<file path="src/rtl/sprite_channel_mux_if.sv">
// Handshake bundle between the sprite channel generators, the channel mux and the pixel compositor.
interface sprite_channel_mux_if #(
  parameter int unsigned WIDTH    = 32,
  parameter int unsigned CHANNELS = 16
);
  localparam int unsigned CW = $clog2(CHANNELS);

  logic [CHANNELS*WIDTH-1:0] in_data;
  logic [CHANNELS-1:0]       in_valid;
  logic [CHANNELS-1:0]       in_ready;
  logic [CHANNELS-1:0]       select;
  logic [WIDTH-1:0]          out_data;
  logic [CW-1:0]             out_chan;
  logic                      out_valid;
  logic                      out_ready;
  logic                      err_clear;
  logic                      multi_hot_err;

  modport master (
    output in_data, in_valid, select, out_ready, err_clear,
    input  in_ready, out_data, out_chan, out_valid, multi_hot_err
  );

  modport slave (
    input  in_data, in_valid, select, out_ready, err_clear,
    output in_ready, out_data, out_chan, out_valid, multi_hot_err
  );
endinterface

</file>
<file path="src/rtl/sprite_channel_mux.sv">
// N-channel sprite mux: picks one eligible channel per transfer (one-hot OR, fixed
// priority or round-robin) and registers it into a single backpressured output stage.
module sprite_channel_mux #(
  parameter int unsigned WIDTH    = 32,
  parameter int unsigned CHANNELS = 16,
  parameter int unsigned MODE     = 0
) (
  input logic                 clk,
  input logic                 reset,
  sprite_channel_mux_if.slave bus
);
  localparam int unsigned CW = $clog2(CHANNELS);

  logic [CHANNELS-1:0] eligible;
  logic [CHANNELS-1:0] grant;
  logic                load;
  logic                multi;
  logic                rr_found;
  logic [WIDTH-1:0]    win_data;
  logic [CW-1:0]       win_chan;
  logic [CW-1:0]       rr_ptr;
  logic                out_valid_q;
  logic [WIDTH-1:0]    out_data_q;
  logic [CW-1:0]       out_chan_q;
  logic                err_q;

  // Load gated by reset so no channel is ever acknowledged while the stage is being cleared.
  assign eligible = bus.in_valid & bus.select;
  assign load     = (|eligible) & (~out_valid_q | bus.out_ready) & ~reset;
  assign multi    = (eligible & (eligible - CHANNELS'(1))) != '0;

  // Winner selection for the configured arbitration mode
  always_comb begin
    grant    = '0;
    win_chan = '0;
    rr_found = 1'b0;
    if (MODE == 0) begin
      grant = eligible;
      for (int i = int'(CHANNELS) - 1; i >= 0; i--) begin
        if (eligible[i]) win_chan = CW'(i);
      end
    end else if (MODE == 1) begin
      for (int i = 0; i < int'(CHANNELS); i++) begin
        if (eligible[i]) win_chan = CW'(i);
      end
      grant[win_chan] = |eligible;
    end else begin
      for (int k = 1; k <= int'(CHANNELS); k++) begin
        if (!rr_found && eligible[CW'((int'(rr_ptr) + k) % int'(CHANNELS))]) begin
          rr_found = 1'b1;
          win_chan = CW'((int'(rr_ptr) + k) % int'(CHANNELS));
        end
      end
      grant[win_chan] = rr_found;
    end
  end

  // Granted channels are ORed; in the one-hot-OR mode this is the legacy merge.
  always_comb begin
    win_data = '0;
    for (int i = 0; i < int'(CHANNELS); i++) begin
      if (grant[i]) win_data = win_data | bus.in_data[i*int'(WIDTH) +: WIDTH];
    end
  end

  always_ff @(posedge clk or posedge reset) begin
    if (reset) begin
      out_valid_q <= 1'b0;
      out_data_q  <= '0;
      out_chan_q  <= '0;
      err_q       <= 1'b0;
      rr_ptr      <= CW'(CHANNELS - 1);
    end else begin
      if (load) begin
        out_valid_q <= 1'b1;
        out_data_q  <= win_data;
        out_chan_q  <= win_chan;
      end else if (bus.out_ready) begin
        out_valid_q <= 1'b0;
      end
      if (MODE == 2 && load) rr_ptr <= win_chan;
      if (MODE == 0 && load && multi) err_q <= 1'b1;
      else if (bus.err_clear)         err_q <= 1'b0;
    end
  end

  assign bus.in_ready      = load ? grant : '0;
  assign bus.out_valid     = out_valid_q;
  assign bus.out_data      = out_data_q;
  assign bus.out_chan      = out_chan_q;
  assign bus.multi_hot_err = err_q;
endmodule

</file>
<file path="src/flat_wrapper.sv">
// flat-port wrapper written by rule: the top's interface ports become plain ports
module sprite_channel_mux_flat 
#(
  parameter int unsigned WIDTH    = 32,
  parameter int unsigned CHANNELS = 16,
  parameter int unsigned MODE     = 0
)
  (clk, reset, bus_in_data, bus_in_valid, bus_select, bus_out_ready, bus_err_clear, bus_in_ready, bus_out_data, bus_out_chan, bus_out_valid, bus_multi_hot_err);
  sprite_channel_mux_if #(.WIDTH(WIDTH), .CHANNELS(CHANNELS)) bus_i ();
  input logic clk;
  input logic reset;
  input wire logic [$bits(bus_i.in_data)-1:0] bus_in_data;
  input wire logic [$bits(bus_i.in_valid)-1:0] bus_in_valid;
  input wire logic [$bits(bus_i.select)-1:0] bus_select;
  input wire logic [$bits(bus_i.out_ready)-1:0] bus_out_ready;
  input wire logic [$bits(bus_i.err_clear)-1:0] bus_err_clear;
  output wire logic [$bits(bus_i.in_ready)-1:0] bus_in_ready;
  output wire logic [$bits(bus_i.out_data)-1:0] bus_out_data;
  output wire logic [$bits(bus_i.out_chan)-1:0] bus_out_chan;
  output wire logic [$bits(bus_i.out_valid)-1:0] bus_out_valid;
  output wire logic [$bits(bus_i.multi_hot_err)-1:0] bus_multi_hot_err;
  assign bus_i.in_data = bus_in_data;
  assign bus_i.in_valid = bus_in_valid;
  assign bus_i.select = bus_select;
  assign bus_i.out_ready = bus_out_ready;
  assign bus_i.err_clear = bus_err_clear;
  assign bus_in_ready = bus_i.in_ready;
  assign bus_out_data = bus_i.out_data;
  assign bus_out_chan = bus_i.out_chan;
  assign bus_out_valid = bus_i.out_valid;
  assign bus_multi_hot_err = bus_i.multi_hot_err;
  sprite_channel_mux #(.WIDTH(WIDTH), .CHANNELS(CHANNELS), .MODE(MODE)) u_core (.clk(clk), .reset(reset), .bus(bus_i));
endmodule
</file>
<file path="config.mk">
export PLATFORM = ihp-sg13g2
export DESIGN_NAME = sprite_channel_mux_flat
export DESIGN_NICKNAME = d
export VERILOG_FILES = /design/src/rtl/sprite_channel_mux_if.sv /design/src/rtl/sprite_channel_mux.sv /design/src/flat_wrapper.sv
export SDC_FILE = /design/constraint.sdc
export NUM_CORES = 1
export LEC_CHECK = 0
export ABC_CLOCK_PERIOD_IN_PS = 2260
export BUFFER_PORTS_ARGS = -buffer_cell sg13g2_buf_2
export CELL_PAD_IN_SITES_DETAIL_PLACEMENT = 1
export CELL_PAD_IN_SITES_GLOBAL_PLACEMENT = 2
export CORE_MARGIN = 30
export CORE_UTILIZATION = 17
export DETAILED_ROUTE_END_ITERATION = 16
export PLACE_DENSITY_LB_ADDON = 0.1
export RECOVER_POWER = 50
export SLEW_MARGIN = 20
export SYNTH_ARGS = -nofsm -noshare
export SYNTH_HDL_FRONTEND = slang
export SYNTH_SLANG_ARGS = --single-unit
</file>
<file path="constraint.sdc">
create_clock -name clk -period 2.26 [get_ports clk]
set_clock_uncertainty 0.15 [all_clocks]
set_input_delay 0.113 -clock clk [delete_from_list [all_inputs] [get_ports clk]]
set_output_delay 0.113 -clock clk [all_outputs]
set_load 0.005 [all_outputs]
</file>
-- After elaboration in Yosys (flattened, before gate mapping)
Cells that the tools add are included.
- register bits: 38
- reductions and logical operators: 5
- multiplexer cells: 37
- add/subtract/negate cells: 1
- bitwise operators: 22
- operators by type and width (cell ; number):
    $mux 32 ; 16
    $or 32x32->32 ; 15
    $mux 4 ; 16
    $and 16x16->16 ; 2
    $mux 16 ; 1
    $reduce_bool 16->1 ; 1
    $reduce_or 16->1 ; 1
    $sub 16x1->16 const B ; 1
    $mux 1 ; 4
    $reduce_bool 2->1 ; 2
    $and 1x1->1 ; 2
    $not 1->1 ; 2
    $logic_and 1x1->1 ; 1
    $or 1x1->1 ; 1

-- Logic depth before layout (Yosys ltp)
Gate-level depths: netlist of the first run.
- word-level depth: 32
- depth in mapped cells: 10

-- Worst setup path after synthesis of the first run
No wires, ideal clock.
- path type: in2reg
- start: input reset
- end: register u_core.out_data_q[0], in the netlist u_core.bus.out_data[0]
- slack: 557 ps
- required time: 1984 ps
- arrival time: 1427 ps
- setup time: 126 ps
- cell stages on the path: 7
- cell sequence: inv_1 -> nand2_1 -> a21oi_2 -> buf_8 -> buf_16 -> o21ai_1 -> o21ai_1
- longest elaborated chain between the ends: 2
- ends and longest elaborated chain (what ; RTL line ; RTL):
    start: declaration ; flat_wrapper.sv:11 ; input logic reset;
    $not 1->1 ; sprite_channel_mux.sv:29 ; assign load = (|eligible) & (~out_valid_q | bus.out_ready) & ~reset;
    $and 1x1->1 ; sprite_channel_mux.sv:29 ;
    end signal: assignment ; sprite_channel_mux.sv:76 ; out_data_q <= win_data;
    end: declaration ; sprite_channel_mux.sv:23 ; logic [WIDTH-1:0] out_data_q;
Every way passes these cells.
A chain may end at the register's enable or synchronous reset.

-- Worst setup path after layout of the first run
- start: input bus_select[3]
- end: output bus_in_ready[0]
- longest elaborated chain between the ends: 5
- ends and longest elaborated chain (what ; RTL line ; RTL):
    start: declaration ; flat_wrapper.sv:14 ; input wire logic [$bits(bus_i.select)-1:0] bus_select;
    $and 16x16->16 ; sprite_channel_mux.sv:28 ; assign eligible = bus.in_valid & bus.select;
    $reduce_or 16->1 ; sprite_channel_mux.sv:29 ;
    $and 1x1->1 (2 in a row) ; sprite_channel_mux.sv:29 ;
    $mux 16 ; sprite_channel_mux.sv:87 ; assign bus.in_ready = load ? grant : '0;
    end: declaration ; flat_wrapper.sv:17 ; output wire logic [$bits(bus_i.in_ready)-1:0] bus_in_ready;
Every way passes these cells.

==> results of run 1 <==
[report_power, final]
group	internal (mW)	switching, mW
sequential	1.03	0.0373
clock	0.295	0.194
combinational	0.460	0.548
[final cells by class]
type / count / area [µm²] / share of cell area (%)
Timing Repair Buffer: 711 / 6240 / 46.0
Clock inverter: 2 / 10.9 / 0.0803
Inverter: 34 / 185 / 1.37
Sequential cell: 38 / 1860 / 13.7
Multi-Input combinational cell: 491 / 5050 / 37.2
Clock buffer: 9 / 212 / 1.57
[worst max-delay path: cells and delay by family]
family                 cells  cell delay, ns
AO/OA/AOI/OAI              2            0.31
buffers and inverters      4            0.47
AND/OR/NAND/NOR            3            0.60
[through the flow]
stage	power, mW	hold slack [ns]	setup WS [ns]
floorplan	1.45	0.0876	0.557
global placement	2.11	0.130	0.441
detailed placement	2.11	0.130	0.442
CTS	2.61	0.0377	0.473
global route	2.71	0.0495	0.315
finish	2.56	0.0468	0.498
[flip-flops by register name, indices dropped and copies added, names as in the netlist]
signal	flops
u_core.bus.multi_hot_err	1
u_core.bus.out_data	32
u_core.bus.out_chan	4
u_core.bus.out_valid	1
[logic make-up (layout without fill, tap and decap cells)]
kind of cell           count (synthesis)  after routing
AO/OA/AOI/OAI                        353            353
AND/OR/NAND/NOR                      138            138
buffers and inverters                111            756
flip-flops                            38             38
[how the worst max path moves through the flow]
| stage | from | to | slack (ns) | cells after the start |
|---|---|---|---|---|
| floorplan | reset | u_core.bus.out_data[0]$_DFFE_PP0P_ | 0.56 | 7 |
| global placement | bus_select[14] | u_core.bus.out_data[23]$_DFFE_PP0P_ | 0.44 | 9 |
| detailed placement | bus_select[14] | u_core.bus.out_data[23]$_DFFE_PP0P_ | 0.44 | 9 |
| CTS | bus_select[15] | bus_in_ready[0] | 0.47 | 9 |
| global route | bus_select[15] | bus_in_ready[0] | 0.31 | 9 |
| finish | bus_select[3] | bus_in_ready[0] | 0.50 | 9 |
[synthesized netlist by cell type, drive strengths merged]
master / instances
a22oi: 269
buf: 77
o21ai: 74
nand4: 66
dfrbpq: 38
inv: 34
and2: 31
nand2: 12
nor2: 12
a21oi: 8
nand2b: 6
nor3: 4
or2: 3
nor4: 2
a21o: 1
a221oi: 1
nor2b: 1
or4: 1
[layer usage]
layer	track usage, %	wire, µm
Metal5	0	0
Metal4	0.157	2370
Metal3	21.2	35400
Metal2	27.1	34700
[cell usage in the layout (no fill, tap or decap), drive strengths merged]
cell and n:
a21o 1, a21oi 8, a221oi 1, a22oi 269, and2 31, buf 719
dfrbpq 38, dlygate4sd3 1, inv 36, nand2 12, nand2b 6, nand4 66
nor2 12, nor2b 1, nor3 4, nor4 2, o21ai 74, or2 3
or4 1
[repair_timing]
action	4_1_cts	5_1_grt
hold endpoints to repair	1	0
hold buffers	1	0
setup endpoints to repair	0	0
==> results.json, run 1 <==
{
  "grt_max_degree": 9,
  "die_h_um": 276,
  "synth_comb_area_leader": "compound AO/OA/AOI/OAI gates",
  "power_density_nw_per_um2": 189,
  "dieArea_um2": 76000,
  "vias": 8403,
  "yosysWarnings": 1,
  "yosysUniqueCellTypes": 24,
  "cts_num_sinks": 38,
  "synth_largest_area_cell": "a22oi_1",
  "fin_crit_sh_pct": 78.0,
  "placed_cell_area_um2": 13400,
  "synth_nets": 1188,
  "cts_tree": "built",
  "clk_latency_ns": 0.17,
  "wirelength_um": 72500,
  "synth-compound-area-share_pct": 46.8,
  "seq_area_frac_synth_pct": 23.6,
  "ys_area_um2": 7900,
  "dp_hpwl_um": 65000,
  "synthCells": 640,
  "synth.mux.area_fraction_pct": 0,
  "cts-resized-gates": 0,
  "min_path_cells": 3,
  "ioPinCount": 602,
  "grt_pass1_wl_um": 93200,
  "cellLeakagePower_nw": 1950,
  "antenna-diode-count": 0,
  "cts_setup_buffers": 0,
  "cts_inserted_buffers": 9,
  "n_fill_cell": 3632,
  "rsz0062_at_grt": "no",
  "drt_iter0_drc": 566,
  "hold_viol": 0,
  "period_needed_ns": 1.76,
  "cp.arrival_ns": 1.50,
  "worstPathCellList": "buf_2, a22oi_1, nand4_1, nor2_2, a21oi_2, buf_1, buf_1, and2_1, buf_2",
  "drive_gt1_share_pct": 45.9,
  "utilization_pct": 29.8,
  "stdcell_count": 1285,
  "avgSynthCellArea_um2": 12.4,
  "ant_nets": 0,
  "finalInstanceArea_um2": 13600,
  "clock.fmax_mhz": 567,
  "hold_class": "input pin to flop",
  "tns_ns": 0,
  "area_delta_synth_final_pct": 71.4,
  "criticalPathCategory": "input pin to output port",
  "rows": 56,
  "antenna_found_initial": 0,
  "die_w_um": 276,
  "drc_errors": 0,
  "dr.pass1.iters": 5,
  "worst_pin_slew_ns": 0.347,
  "root_buffer": "buf_8",
  "via_per_inst": 6.54,
  "taps": 0,
  "yosys.area_share.xor_xnor_pct": 0,
  "grt_overflow": 0,
  "drv_cap": 0,
  "netlist.area_leader.share_pct": 37.0,
  "numPortBuffers": 601,
  "r2r_slack_ns": 0.73,
  "core-area_um2": 45500,
  "ys_ff_latch": 38,
  "critPathMaxStageDelay_ns": 0.35,
  "worst_r2r_path_depth": 7,
  "path_clk_slew_ns": 0.03,
  "holdPathEnd": "u_core.bus.out_valid$_DFFE_PP0P_",
  "start_kind": "input pin",
  "nets": 1833,
  "gp_congestion": 0.661,
  "slew_headroom_pct": 86.2,
  "cts.path.max_buffers": 2,
  "grt_pass1_vias": 8997,
  "endpoint_kind": "output port",
  "synth_area_um2": 7910,
  "placed_cells": 1273,
  "required_ns": 2.00,
  "setup_viol_count_final": 0,
  "timing.rr.end": "u_core.bus.out_data[28]$_DFFE_PP0P_",
  "avgRoutedWirePerCell_um": 56.4,
  "synth-simple-area-share_pct": 17.0,
  "drv_fanout": 0,
  "grt_usage_pct": 12.0,
  "initial_utilization_pct": 17.4,
  "final_max_slew_viol_count": 0,
  "critPathSlowestCell": "nand4_1",
  "status": "completed",
  "cts_htree_levels": 3,
  "ir_drop_mv": 2.15,
  "synthTopCellsByArea": "a22oi_1 (37%), dfrbpq_1 (24%), nand4_1 (9.1%)",
  "hold_start": "bus_out_ready",
  "path_max_fanout": 8,
  "reg2reg_from": "u_core.bus.out_valid$_DFFE_PP0P_"
}
Note: power is estimated with default switching activity, not from simulation.
==> run 2: changes to the inputs <==
ABC_CLOCK_PERIOD_IN_PS = 1550   (was 2260)
CORE_UTILIZATION = 15   (was 17)
clock period = 1.55 ns   (was 2.26 ns; I/O delays follow)
==> run 2 against run 1 <==
  * Sequential share of layout area shrank 0.61 points
  * Utilization shrank 2.5 points
  * Largest power group unchanged
  * Combinational power grew 52%
  * Sequential power grew 46%
  * Highest routed layer is now Metal5
==> results.json, run 2 (synthesis gave the netlist of run 1 again) <==
{
  "cellLeakagePower_nw": 2310,
  "nets": 1873,
  "finalPower_mw": 3.83,
  "grt_max_degree": 9,
  "p_sw_mw": 1.17,
  "start_kind": "input pin",
  "placed_cell_area_um2": 14000,
  "period_needed_ns": 1.44,
  "required_ns": 1.32,
  "power_density_nw_per_um2": 270,
  "dieArea_um2": 83900,
  "cts_inserted_buffers": 9,
  "criticalPathCategory": "input pin to output port",
  "wirelength_um": 75200,
  "hold_class": "input pin to flop",
  "fin_crit_sh_pct": 92.6,
  "avgRoutedWirePerCell_um": 56.8,
  "placed_cells": 1310,
  "endpoint_kind": "output port",
  "final_cell_mix": "buf_2 (594), a22oi_1 (269), buf_1 (122)",
  "seqPwrFrac_pct": 40.5,
  "cp_top_family": "simple AND/OR/NAND/NOR gates",
  "die_w_um": 290,
  "wl_metal4_um": 1830,
  "cp.arrival_ns": 1.21,
  "taps": 0,
  "cts_num_sinks": 38,
  "die_h_um": 290,
  "largest_reg_flops": 32,
  "area_delta_synth_final_pct": 79.3,
  "tns_ns": 0,
  "worst_pin_slew_ns": 0.297,
  "clk_latency_ns": 0.18,
  "dp_hpwl_um": 67800,
  "drive_gt1_share_pct": 48.0,
  "p_int_mw": 2.66,
  "critPathSlowestCell": "nand4_1",
  "cts_tree": "built",
  "initial_utilization_pct": 15.2,
  "grt_overflow": 0,
  "path_max_fanout": 8,
  "numPortBuffers": 601,
  "grt_pass1_vias": 9057,
  "final_max_slew_viol_count": 0,
  "drv_fanout": 0,
  "drv_cap": 0,
  "ant_nets": 0,
  "slew_headroom_pct": 88.2,
  "via_per_inst": 6.32,
  "pwr-share-clk_pct": 19.4,
  "stdcell_count": 1325,
  "swShare_pct": 30.6,
  "vias": 8368,
  "setup_viol_count_final": 0,
  "dr.pass1.iters": 5,
  "critPathMaxStageDelay_ns": 0.24,
  "rsz0062_at_grt": "no",
  "wl_metal3_um": 37500,
  "ir_drop_mv": 4.32,
  "hold_viol": 0,
  "finalInstanceArea_um2": 14200,
  "path_clk_slew_ns": 0.03,
  "worstPathCellList": "buf_2, a22oi_1, nand4_1, nor2_2, a21oi_2, buf_4, buf_2, and2_1, buf_2",
  "cts_htree_levels": 3,
  "grt_usage_pct": 11.3,
  "final_common_cell": "buf_2",
  "antenna-diode-count": 0,
  "clock.fmax_mhz": 697,
  "critical_path_buf_inv_count": 4,
  "p_comb_share_pct": 40.1,
  "core-area_um2": 51900,
  "antenna_found_initial": 0,
  "root_buffer": "buf_8",
  "rows": 60,
  "crit_path_frequent_cell": "buf_2",
  "wl_metal2_um": 35900,
  "grt_pass1_wl_um": 95900,
  "cts.path.max_buffers": 2,
  "ioPinCount": 602,
  "drt_iter0_drc": 555,
  "gp_congestion": 0.650,
  "drc_errors": 0,
  "status": "completed"
}
==> run 2: path summary, 6_finish.rpt <==
kind                                                   endpoint  slack [ns]  cells past startpoint                                 from
setup reg to reg             u_core.bus.out_chan[1]$_DFFE_PP0P_        0.35                      7     u_core.bus.out_valid$_DFFE_PP0P_
hold reg to reg             u_core.bus.out_data[13]$_DFFE_PP0P_        0.14                      2  u_core.bus.out_data[13]$_DFFE_PP0P_
hold / removal              u_core.bus.out_data[13]$_DFFE_PP0P_        0.04                      5                      bus_in_data[77]
setup / recovery                                bus_in_ready[0]        0.11                      9                        bus_select[6]
max in group asynchronous   u_core.bus.out_data[23]$_DFFE_PP0P_        0.47                      5                                reset
min in group asynchronous  u_core.bus.multi_hot_err$_DFFE_PP0P_        0.30                      3                                reset
==> run 2: worst min-delay path, cell delays in order <==
cell,delay (ns)
buf_2,0.05
a22oi_1,0.05
nand4_1,0.05
o21ai_1,0.06
o21ai_1,0.03
==> run 2: area by class of cell <==
type                            instances  area (µm²)
Timing Repair Buffer                  751        6860
Clock buffer                            9         212
Multi-Input combinational cell        491        5050
Inverter                               34         185
Fill cell                            4156       37800
Sequential cell                        38        1860
Clock inverter                          2        10.9
==> run 2: per-stage QoR <==
| step | utilization (%) | setup slack, ns | hold WS, ns |
|---|---|---|---|
| after detailed placement | 26.9 | -0.00737 | 0.141 |
| after floorplan | - | 0.259 | 0.0521 |
| after global routing | 27.3 | 0.0242 | 0.0343 |
| after global placement | 26.9 | 0.0322 | 0.137 |
| final | 27.3 | 0.115 | 0.0431 |
| after CTS | 27.4 | 0.0446 | 0.0175 |
==> run 2: power by group through the flow <==
| stage | clock network, mW | logic (mW) | registers, mW |
|---|---|---|---|
| CTS | 0.763 | 1.59 | 1.56 |
| floorplan | 0 | 0.566 | 1.55 |
| global placement | 0 | 1.58 | 1.57 |
| finish | 0.742 | 1.54 | 1.55 |
| detailed placement | 0 | 1.58 | 1.57 |
| global route | 0.803 | 1.69 | 1.57 |
==> run 2: per-layer routing <==
metal	vias up	global-route usage, %	part of all wire [%]
Metal1	3995	-	-
Metal2	4176	24.7	48
Metal3	195	20.4	50
Metal4	2	0.262	2.4
Metal5	-	0	0.024
==> run 2: repair_timing <==
action                                  CTS  global route
resized for setup                         0             1
setup buffers                             0             0
endpoints found under the setup margin    0             4
endpoints found under the hold margin     6             0
hold buffers                              4             0
